==> config.mk <==
export PLATFORM = ihp-sg13g2
export DESIGN_NAME = ddr_wr_ctrl
export DESIGN_NICKNAME = d
export VERILOG_FILES = /design/src/rtl/ddr_wr_ctrl.sv
export SDC_FILE = /design/constraint.sdc
export NUM_CORES = 1
export LEC_CHECK = 0
export BUFFER_PORTS_ARGS = -buffer_cell sg13g2_buf_1
export CORE_MARGIN = 20
export CORE_UTILIZATION = 35
export DETAILED_ROUTE_END_ITERATION = 10
export PLACE_DENSITY_LB_ADDON = 0.3
export SLEW_MARGIN = 20
export SYNTH_ARGS = -nofsm -noshare
export SYNTH_HDL_FRONTEND = slang
export SYNTH_SLANG_ARGS = --single-unit
export TNS_END_PERCENT = 20
==> constraint.sdc <==
create_clock -name i_axi_aclk -period 1.1 [get_ports i_axi_aclk]
set_input_delay 0.165 -clock i_axi_aclk [delete_from_list [all_inputs] [get_ports i_axi_aclk]]
set_output_delay 0.165 -clock i_axi_aclk [all_outputs]
set_load 0.1 [all_outputs]
==> src/rtl/ddr_wr_ctrl.sv <==
// AXI write-burst master: a rising edge on i_mbus_wrq launches one fixed-length
// AXI write burst whose beats come from a first-word-fall-through source.
//
// state | meaning
// IDLE  | waiting for a wrq rising edge
// LATCH | capture burst address, clear beat counter
// AW    | address phase, awvalid high
// W     | data beats, wvalid high
// B     | waiting for write response, bready high
// DONE  | one-cycle completion pulse

module ddr_wr_ctrl #(
  parameter int MEM_DQ_WIDTH    = 16,
  parameter int CTRL_ADDR_WIDTH = 28,
  parameter int BURST_LENGTH    = 8,
  parameter int BURST_NUM       = 15,
  parameter int BURST_WIDTH     = 4
) (
  input  logic                                   i_axi_aclk,
  input  logic                                   i_rstn,
  output logic [CTRL_ADDR_WIDTH-1:0]             o_axi_awaddr,
  output logic [BURST_WIDTH-1:0]                 o_axi_awlen,
  output logic                                   o_axi_awvalid,
  input  logic                                   i_axi_awready,
  output logic [MEM_DQ_WIDTH*BURST_LENGTH-1:0]   o_axi_wdata,
  output logic [MEM_DQ_WIDTH*BURST_LENGTH/8-1:0] o_axi_wstrb,
  output logic                                   o_axi_wlast,
  output logic                                   o_axi_wvalid,
  input  logic                                   i_axi_wready,
  input  logic                                   i_axi_bvalid,
  output logic                                   o_axi_bready,
  input  logic                                   i_mbus_wrq,
  input  logic [CTRL_ADDR_WIDTH-1:0]             i_mbus_waddr,
  input  logic [MEM_DQ_WIDTH*BURST_LENGTH-1:0]   i_mbus_wdata,
  output logic                                   o_mbus_wdata_rq,
  output logic                                   o_mbus_wbusy,
  output logic                                   o_mbus_wdone
);

  typedef enum logic [2:0] {
    S_IDLE, S_LATCH, S_AW, S_W, S_B, S_DONE
  } state_t;

  state_t                     state_q, state_d;
  logic [1:0]                 wrq_sr_q, wrq_sr_d;
  logic [BURST_WIDTH-1:0]     beat_cnt_q, beat_cnt_d;
  logic [CTRL_ADDR_WIDTH-1:0] awaddr_q, awaddr_d;
  logic                       wrq_rise;
  logic                       beat_hs;
  logic                       last_beat;

  always_ff @(posedge i_axi_aclk) begin
    if (!i_rstn) begin
      state_q    <= S_IDLE;
      wrq_sr_q   <= 2'b00;
      beat_cnt_q <= '0;
      awaddr_q   <= '0;
    end else begin
      state_q    <= state_d;
      wrq_sr_q   <= wrq_sr_d;
      beat_cnt_q <= beat_cnt_d;
      awaddr_q   <= awaddr_d;
    end
  end

  // Edges seen outside IDLE are dropped, not queued.
  always_comb begin
    wrq_sr_d      = {wrq_sr_q[0], i_mbus_wrq};
    wrq_rise      = (wrq_sr_q == 2'b01);
    state_d       = state_q;
    beat_cnt_d    = beat_cnt_q;
    awaddr_d      = awaddr_q;
    o_axi_awvalid = 1'b0;
    o_axi_wvalid  = 1'b0;
    o_axi_bready  = 1'b0;
    o_mbus_wdone  = 1'b0;
    beat_hs       = 1'b0;
    last_beat     = 1'b0;
    case (state_q)
      S_IDLE: begin
        if (wrq_rise) state_d = S_LATCH;
      end
      S_LATCH: begin
        beat_cnt_d = '0;
        awaddr_d   = i_mbus_waddr;
        state_d    = S_AW;
      end
      S_AW: begin
        o_axi_awvalid = 1'b1;
        if (i_axi_awready) state_d = S_W;
      end
      S_W: begin
        o_axi_wvalid = 1'b1;
        beat_hs      = i_axi_wready;
        last_beat    = (beat_cnt_q == BURST_WIDTH'(BURST_NUM));
        if (beat_hs) begin
          beat_cnt_d = beat_cnt_q + BURST_WIDTH'(1);
          if (last_beat) state_d = S_B;
        end
      end
      S_B: begin
        o_axi_bready = 1'b1;
        if (i_axi_bvalid) state_d = S_DONE;
      end
      S_DONE: begin
        o_mbus_wdone = 1'b1;
        state_d      = S_IDLE;
      end
      default: state_d = S_IDLE;
    endcase
  end

  assign o_axi_awaddr    = awaddr_q;
  assign o_axi_awlen     = BURST_WIDTH'(BURST_NUM);
  assign o_axi_wstrb     = '1;
  assign o_axi_wdata     = i_mbus_wdata;
  assign o_axi_wlast     = last_beat;
  assign o_mbus_wdata_rq = beat_hs;
  assign o_mbus_wbusy    = (state_q != S_IDLE);

endmodule

Word-level counts from Yosys, hierarchy flattened
Cells that the tools add are included.
{ "word_totals": {"reg_bits": 37, "input_bits": 162, "out_inout_bits": 183, "wordCells": 36} }
{ "classes": {"addsub": 1, "eq_ne": 12, "muxes": 14, "reduce_logical": 5} }
{ "ops": {"columns": ["operator", "count"], "rows": [
  ["3-bit two-way mux", 5],
  ["3-bit case mux with 5 select lines", 1],
  ["2-bit inequality test, second input constant", 5],
  ["4-bit case mux with 2 select lines", 1],
  ["3-bit by 2-bit == test with 1-bit output, second input constant", 2],
  ["3-bit == test, second input constant", 2],
  ["1-bit two-way mux", 6],
  ["5-bit AND reduction", 1],
  ["4-bit by 1-bit adder with 4-bit output, second input constant", 1],
  ["4-bit == test, second input constant", 1],
  ["4-bit two-way mux", 1],
  ["3-bit by 1-bit == test with 1-bit output, second input constant", 1],
  ["3-bit zero test", 1],
  ["3-bit nonzero test", 1],
  ["2-bit by 1-bit == test with 1-bit output, second input constant", 1],
  ["2-bit AND reduction", 1],
  ["2-bit nonzero test", 1]
]} }

Longest topological paths before layout
Gate-level depths: netlist of the first run.
{ "depth": {"depth_word": 4, "ltp_mapped": 6, "mapped_depth_nobuf": 4} }

Worst setup path before layout of the first run
Ideal clock, no wire load.
{ "synth_path": {"kind": "reg2out", "start": "reg state_q[1]", "end": "out o_mbus_wdata_rq", "arrival_time_ps": 1273, "required_ps": 935, "setup_slack_ps": -338, "path_stages_with_launch": 5, "n_path_buf": 1, "cell_sequence": "dfrbpq_1 > buf_4 > nand3b_1 > inv_1 > and2_1"} }
{ "synth_between": {"elab_chain_cells": 2} }
{ "synth_rtl": {"columns": ["item", "line", "source"], "rows": [
  ["start: declaration", "44", "state_t state_q, state_d;"],
  ["start signal: assignment", "59", "state_q <= state_d;"],
  ["3-bit by 2-bit == test with 1-bit output", "79", "case (state_q)"],
  ["1-bit two-way mux", "79", null],
  ["end: declaration", "35", "output logic o_mbus_wdata_rq,"]
]} }
No other way between the ends.

Worst setup path after layout of the first run
{ "layout_path": {"start": "reg state_q[0]", "end": "out o_axi_wlast"} }
{ "layout_between": {"elab_chain_cells": 2} }
{ "layout_rtl": {"columns": ["item", "line", "source"], "rows": [
  ["3-bit by 2-bit == test with 1-bit output", "79", null],
  ["1-bit two-way mux", "79", null],
  ["end: declaration", "27", "output logic o_axi_wlast,"]
]} }
No other way between the ends.

==> metrics.txt, run 1 <==
pwr/cell area=748 nW/um2; Synth cell types=26; DP Wirelength=6850 um; first-pass GRT wire length=12700 um; Final nets=511; DRC violations left=0; fin util=0.400; Initial Util=0.367; LEAKAGE=454 nW; crit end category=primary output; delay-heaviest family, CP=simple AND/OR/NAND/NOR gates; crit path kind=register to primary output; RSZ-0062 raised after global routing=yes; Final Skew=0.00271 ns; antenna cell count=0; Syn Inst Count=338; RR Endpoint=state_q[1]$_SDFFE_PN0P_; largest net degree at the start of global routing=9; antenna viol nets, final=0; Die Area=22600 um2; TritonCTS clock tree=done; # IOs=345; Site Rows=28; total of warnings raised by yosys=1; Tcrit/Tclk final=0.995; worst path cell trace=nand3b_1 > nor2_2 > and4_1 > buf_8; f_max=914 MHz; final wirelength=8670 um; final hold vios=0; register area share after synthesis=0.424; R2R depth=7; CTS sink cnt=37; Metal3 wire len=3950 um; Port-buffer cells=68; Min-Delay Path Depth=2; hold slack=0.0852 ns; status=finished, final reports clean; antenna violations before repair=0; clk buf depth=2; area leader, netlist=dfrbpq_1; CTS clk-pin slew, worst paths=0.04 ns; wire per inst=24.8 um; initial DRC count=53; 1st-pass router iterations=4; DRT Metal2 WL=4570 um; Metal4 WL=147 um; synth cell count leaders=157 x buf_1, 37 x dfrbpq_1, 31 x a21oi_1, 30 x o21ai_1, 29 x nand2_1; share of cells above drive strength 1=0.191; routed vias=1843; Tmin final=1.09 ns; Slew HR=0.910; max-fanout violation count=0; top_reg_cell synth=dfrbpq_1; hold_buf cts=0; Crit path largest cell delay=0.20 ns; via-per-instance ratio=5.27; Hold Path End=wrq_sr_q[0]$_SDFF_PN0_; Crit. path cell count=4; # Taps=0; RR Startpoint=state_q[2]$_SDFFE_PN0P_; synth-to-layout area growth=8.79%; GPL Wtd Cong=0.537; setup violators final=0; Max rail drop VDD=5390 uV; Critical Path RT=0.94 ns; area of the multi-input gates=1210 um2; Die H=150 um; top-count cell post-synth=buf_1; R2R Setup Slk=0.09 ns; H-tree depth=3; TNS Setup=0 ns; top-area cell type share of the netlist area=0.424; crit path DAT=0.93 ns; Synth Area per Inst=12.6 um2; Pins Over Slew Limit=0; FF/Latch Area=1820 um2; Layout fillers=764; vias in the first global route=1960; Least-Margin Pin Slew=0.225 ns; Slowest cell on crit path=dfrbpq_2; core area=11600 um2; Worst setup SP type=register; Max FO, Critical Path=2; Netlist Area Pre-Place=4270 um2; Yosys reg bits=37; worst hold path type=input port to register; GRT overflow=0; chip width=150 um; Skew-Pair Late Insertion Delay=0.23 ns; max cap viols=0; hold path startpoint=i_mbus_wrq; CTS buffer count=9; Root Buffer=buf_4; Total GRT Usage=0.0520; synth top area cells=dfrbpq_1 42%, buf_1 27%, a21oi_1 6.6%, o21ai_1 6.4%, nand2_1 4.9%; Buffers & Inverters on Critical Path=1
==> registers in the layout, indices dropped and copies added, names as in the netlist <==
signal        cells
beat_cnt_q        4
o_axi_awaddr     28
state_q           3
wrq_sr_q          2
==> per-stage QoR <==
stage                     setup slack [ns]  cells  area [um2]  power [mW]
after floorplan                    -0.0685    394        4690        3.58
after global placement               0.131    324        4320        2.83
after detailed placement            0.0983    324        4320        2.84
after CTS                          -0.0130    340        4540        3.48
after global routing               -0.0815    350        4650        3.62
final                              0.00573    350        4650        3.48
==> timing repair <==
| action | CTS | global route |
|---|---|---|
| resized for setup | 10 | 8 |
| setup endpoints to repair | 4 | 33 |
| pin swaps | 3 | 4 |
| setup buffers | 5 | 10 |
==> report_power, final <==
| group | switching [mW] | internal (mW) |
|---|---|---|
| Clock | 0.317 | 0.308 |
| Combinational | 0.671 | 0.208 |
| Sequential | 0.0306 | 1.94 |
==> cell type report <==
cell class / instances / area share
Multi-Input combinational cell: 133 / 0.261
Timing Repair Buffer: 105 / 0.219
Clock inverter: 3 / 0.00351
Tie cell: 57 / 0.0890
Clock buffer: 9 / 0.0281
Inverter: 6 / 0.00859
Sequential cell: 37 / 0.391
==> per-layer routing <==
metal	GRT usage	share of wire	vias up
Metal2	0.121	0.53	837
Metal4	0.00455	0.017	2
Metal1	-	-	945
Metal5	0	0.00058	-
Metal3	0.0869	0.46	59
==> how the worst max path moves through the flow <==
stage / startpoint / end / slack (ns)
after detailed placement: state_q[2]$_SDFFE_PN0P_ / o_axi_awaddr[26]$_SDFFE_PN0P_ / 0.1
after global routing: state_q[1]$_SDFFE_PN0P_ / o_axi_wlast / -0.08
after global placement: state_q[2]$_SDFFE_PN0P_ / o_axi_awaddr[19]$_SDFFE_PN0P_ / 0.13
after floorplan: state_q[1]$_SDFFE_PN0P_ / o_mbus_wdata_rq / -0.07
after CTS: state_q[1]$_SDFFE_PN0P_ / o_mbus_wdata_rq / -0.01
final: state_q[0]$_SDFFE_PN0P_ / o_axi_wlast / 0.006
==> cell families (layout without fill, tap and decap cells) <==
group	after synthesis	in the layout	share of synthesized area
compound gates	69	69	0.152
simple gates	62	62	0.120
flops	37	37	0.424
mux	1	1	0.00425
other cells	1	57	0.00170
buf+inv	167	123	0.294
xor+xnor	1	1	0.00340
==> cell usage in the layout, fill, tap and decap left out, types with 2 or more instances in the layout <==
cell,instances
inv_1,7
a22oi_1,4
and2_1,3
nor2b_1,3
nand2_1,29
a21o_1,3
dfrbpq_1,34
nor2_2,5
nand2b_1,2
buf_2,35
a21oi_1,31
nor3_1,3
dfrbpq_2,3
buf_1,59
tiehi,57
buf_4,10
o21ai_1,30
and4_1,2
buf_8,9
nor2_1,9
Power figures use the tool's default switching activity.
==> run 2, diff against run 1 <==
Settings changed: CORE_MARGIN 20 to default, CORE_UTILIZATION 35 to 30.
==> run 2 against run 1 <==
The run now ends with negative setup slack unresolved. Via count grew 0.27%. Total power grew 0.39%. Non-clock buffer count shrank 2.
==> metrics.txt, run 2 (synthesis gave the netlist of run 1 again) <==
status=finished, violations left; failing checks=negative setup slack; antenna viol nets, final=0 (unchanged); Final nets=509 (-0.39%); Critical Path RT=0.94 ns (about the same); hold_buf cts=0 (unchanged); antenna violations before repair=0 (unchanged); RSZ-0062 raised after global routing=yes; chip width=154 um (+2.6%); Sequential Power Share=0.565 (-0.002); Port-buffer cells=68 (unchanged); max cap viols=0 (unchanged); logic gate share of total power=0.255 (+0.002); Root Buffer=buf_4; Die H=154 um (+2.6%); worst hold path type=input port to register; core area=13900 um2 (+20%); Least-Margin Pin Slew=0.225 ns (-0.000200 ns); # IOs=345 (unchanged); Site Rows=31 (+11%); Final Skew=0.00292 ns (+0.000205 ns); Total Power Consumption=3.49 mW (+0.39%); Pins Over Slew Limit=0 (unchanged); Post-DP Area=4360 um2 (+0.92%); CTS buffer count=9 (unchanged); Crit path largest cell delay=0.18 ns (-0.02 ns); Max FO, Critical Path=2 (unchanged); via-per-instance ratio=5.31 (+0.85%); final wirelength=8630 um (-0.45%); setup violators final=2 (+2); 1st-pass router iterations=4 (unchanged); DP Wirelength=6810 um (-0.60%); design area=4660 um2 (+0.20%); synth-to-layout area growth=9.00%; share of cells above drive strength 1=0.216 (+0.0241); DRC violations left=0 (unchanged); CTS sink cnt=37 (unchanged); Tmin final=1.11 ns (+0.0201 ns); f_max=897 MHz (-1.8%); max reg flops=28 (unchanged); antenna cell count=0 (unchanged); final hold vios=0 (unchanged); routed vias=1848 (+0.27%); H-tree depth=3 (unchanged); Initial Util=0.306 (-0.0610); most frequent cells in the layout=57 x tiehi, 50 x buf_1, 41 x buf_2, 34 x dfrbpq_1, 31 x a21oi_1; first-pass GRT wire length=12600 um (-0.79%); TNS Setup=-0.0163 ns (-0.0163 ns); # Taps=0 (unchanged); Tcrit/Tclk final=1.01 (+0.0182); TritonCTS clock tree=done; R2R depth=7 (unchanged); P_int=2.47 mW (+0.34%); Worst Slack Setup Final=-0.0143 ns (-0.0201 ns); Metal4 usage=0.00537 (+0.000818); LEAKAGE=600 nW (+32%); clk buf depth=2 (unchanged); Total GRT Usage=0.0475 (-0.00447); crit path kind=register to primary output; Min-Delay Path Depth=2 (unchanged); Skew-Pair Late Insertion Delay=0.22 ns (about the same); Worst setup SP type=register; DP Worst Slack=0.0838 ns (-0.0145 ns); largest net degree at the start of global routing=9 (unchanged); Slew HR=0.910 (about the same); hold slack=0.0878 ns (+0.00263 ns); Most Crowded Layer GR=Metal2; wire per inst=24.8 um (+0.12%); vias in the first global route=1963 (+0.15%); Die Area=23800 um2 (+5.2%); Metal3 Usage GRT=0.0804 (-0.00654); commonest non-fill, non-tap cell in the layout=tiehi; CTS clk-pin slew, worst paths=0.04 ns (about the same); crit end category=primary output; Metal2 usage=0.108 (-0.0129); GPL Wtd Cong=0.539 (+0.45%); max-fanout violation count=0 (unchanged); initial DRC count=60 (+13%); worst path cell trace=nand3b_1 > nor2_2 > and4_1 > buf_8; Net Sw Frac=0.293 (+0.000307); Clk pwr share=0.180 (about the same); GRT overflow=0 (unchanged); Switching Power=1.02 mW (+0.49%); pwr/cell area=749 nW/um2 (+0.19%); Slowest cell on crit path=dfrbpq_2; crit path DAT=0.95 ns (+0.02 ns); Max rail drop VDD=10400 uV (+93%)
==> run 2: cell types whose count changed in the layout (fill, tap and decap cells not counted) <==
cell | before | now
buf_4 | 10 | 11
buf_2 | 35 | 41
nand2b_1 | 2 | 1
nand2b_2 | 1 | 2
buf_1 | 59 | 50
==> run 2: power groups by stage <==
stage          Combinational, mW  Clock (mW)  Sequential (mW)
5_1_grt                    0.945       0.709             1.98
4_1_cts                    0.870       0.654             1.97
6_report                   0.890       0.628             1.97
3_5_place_dp               0.857           0             2.00
3_3_place_gp               0.853           0             2.00
2_1_floorplan               1.32           0             2.25
==> run 2: layer usage <==
metal   routed length (um)  share of wire
Metal2                4430           0.51
Metal3                4040           0.47
Metal4                 165          0.019
Metal5                   0              0
==> run 2: layout make-up <==
class	instances	area, um2
Fill cell	939	9290
Sequential cell	37	1820
Multi-Input combinational cell	133	1220
Timing Repair Buffer	103	1020
Tie cell	57	414
Clock buffer	9	131
Inverter	6	39.9
Clock inverter	3	16.3
==> run 2: through the flow <==
stage	cells	util
CTS	343	0.328
floorplan	394	-
global placement	327	0.312
global route	348	0.334
finish	348	0.334
detailed placement	327	0.312
==> run 2: worst max-delay path, delay by kind of cell (launching register included) <==
kind	cells	cell delay [ns]
AND/OR/NAND/NOR	3	0.42
flip-flops	1	0.18
buffers and inverters	1	0.12
==> run 2: repair_timing <==
item,in CTS,in global routing
pin swaps,2,2
cloned,0,0
setup buffers,4,5
endpoints found under the setup margin,5,34
resized for setup,8,14
==> run 2: worst paths after layout <==
kind | start | endpoint | slack (ns)
setup / recovery | state_q[2]$_SDFFE_PN0P_ | o_axi_wlast | -0.01
hold / removal | i_mbus_wrq | wrq_sr_q[0]$_SDFF_PN0_ | 0.09
setup reg to reg | state_q[2]$_SDFFE_PN0P_ | state_q[1]$_SDFFE_PN0P_ | 0.06
hold reg to reg | wrq_sr_q[0]$_SDFF_PN0_ | wrq_sr_q[1]$_SDFF_PN0_ | 0.27
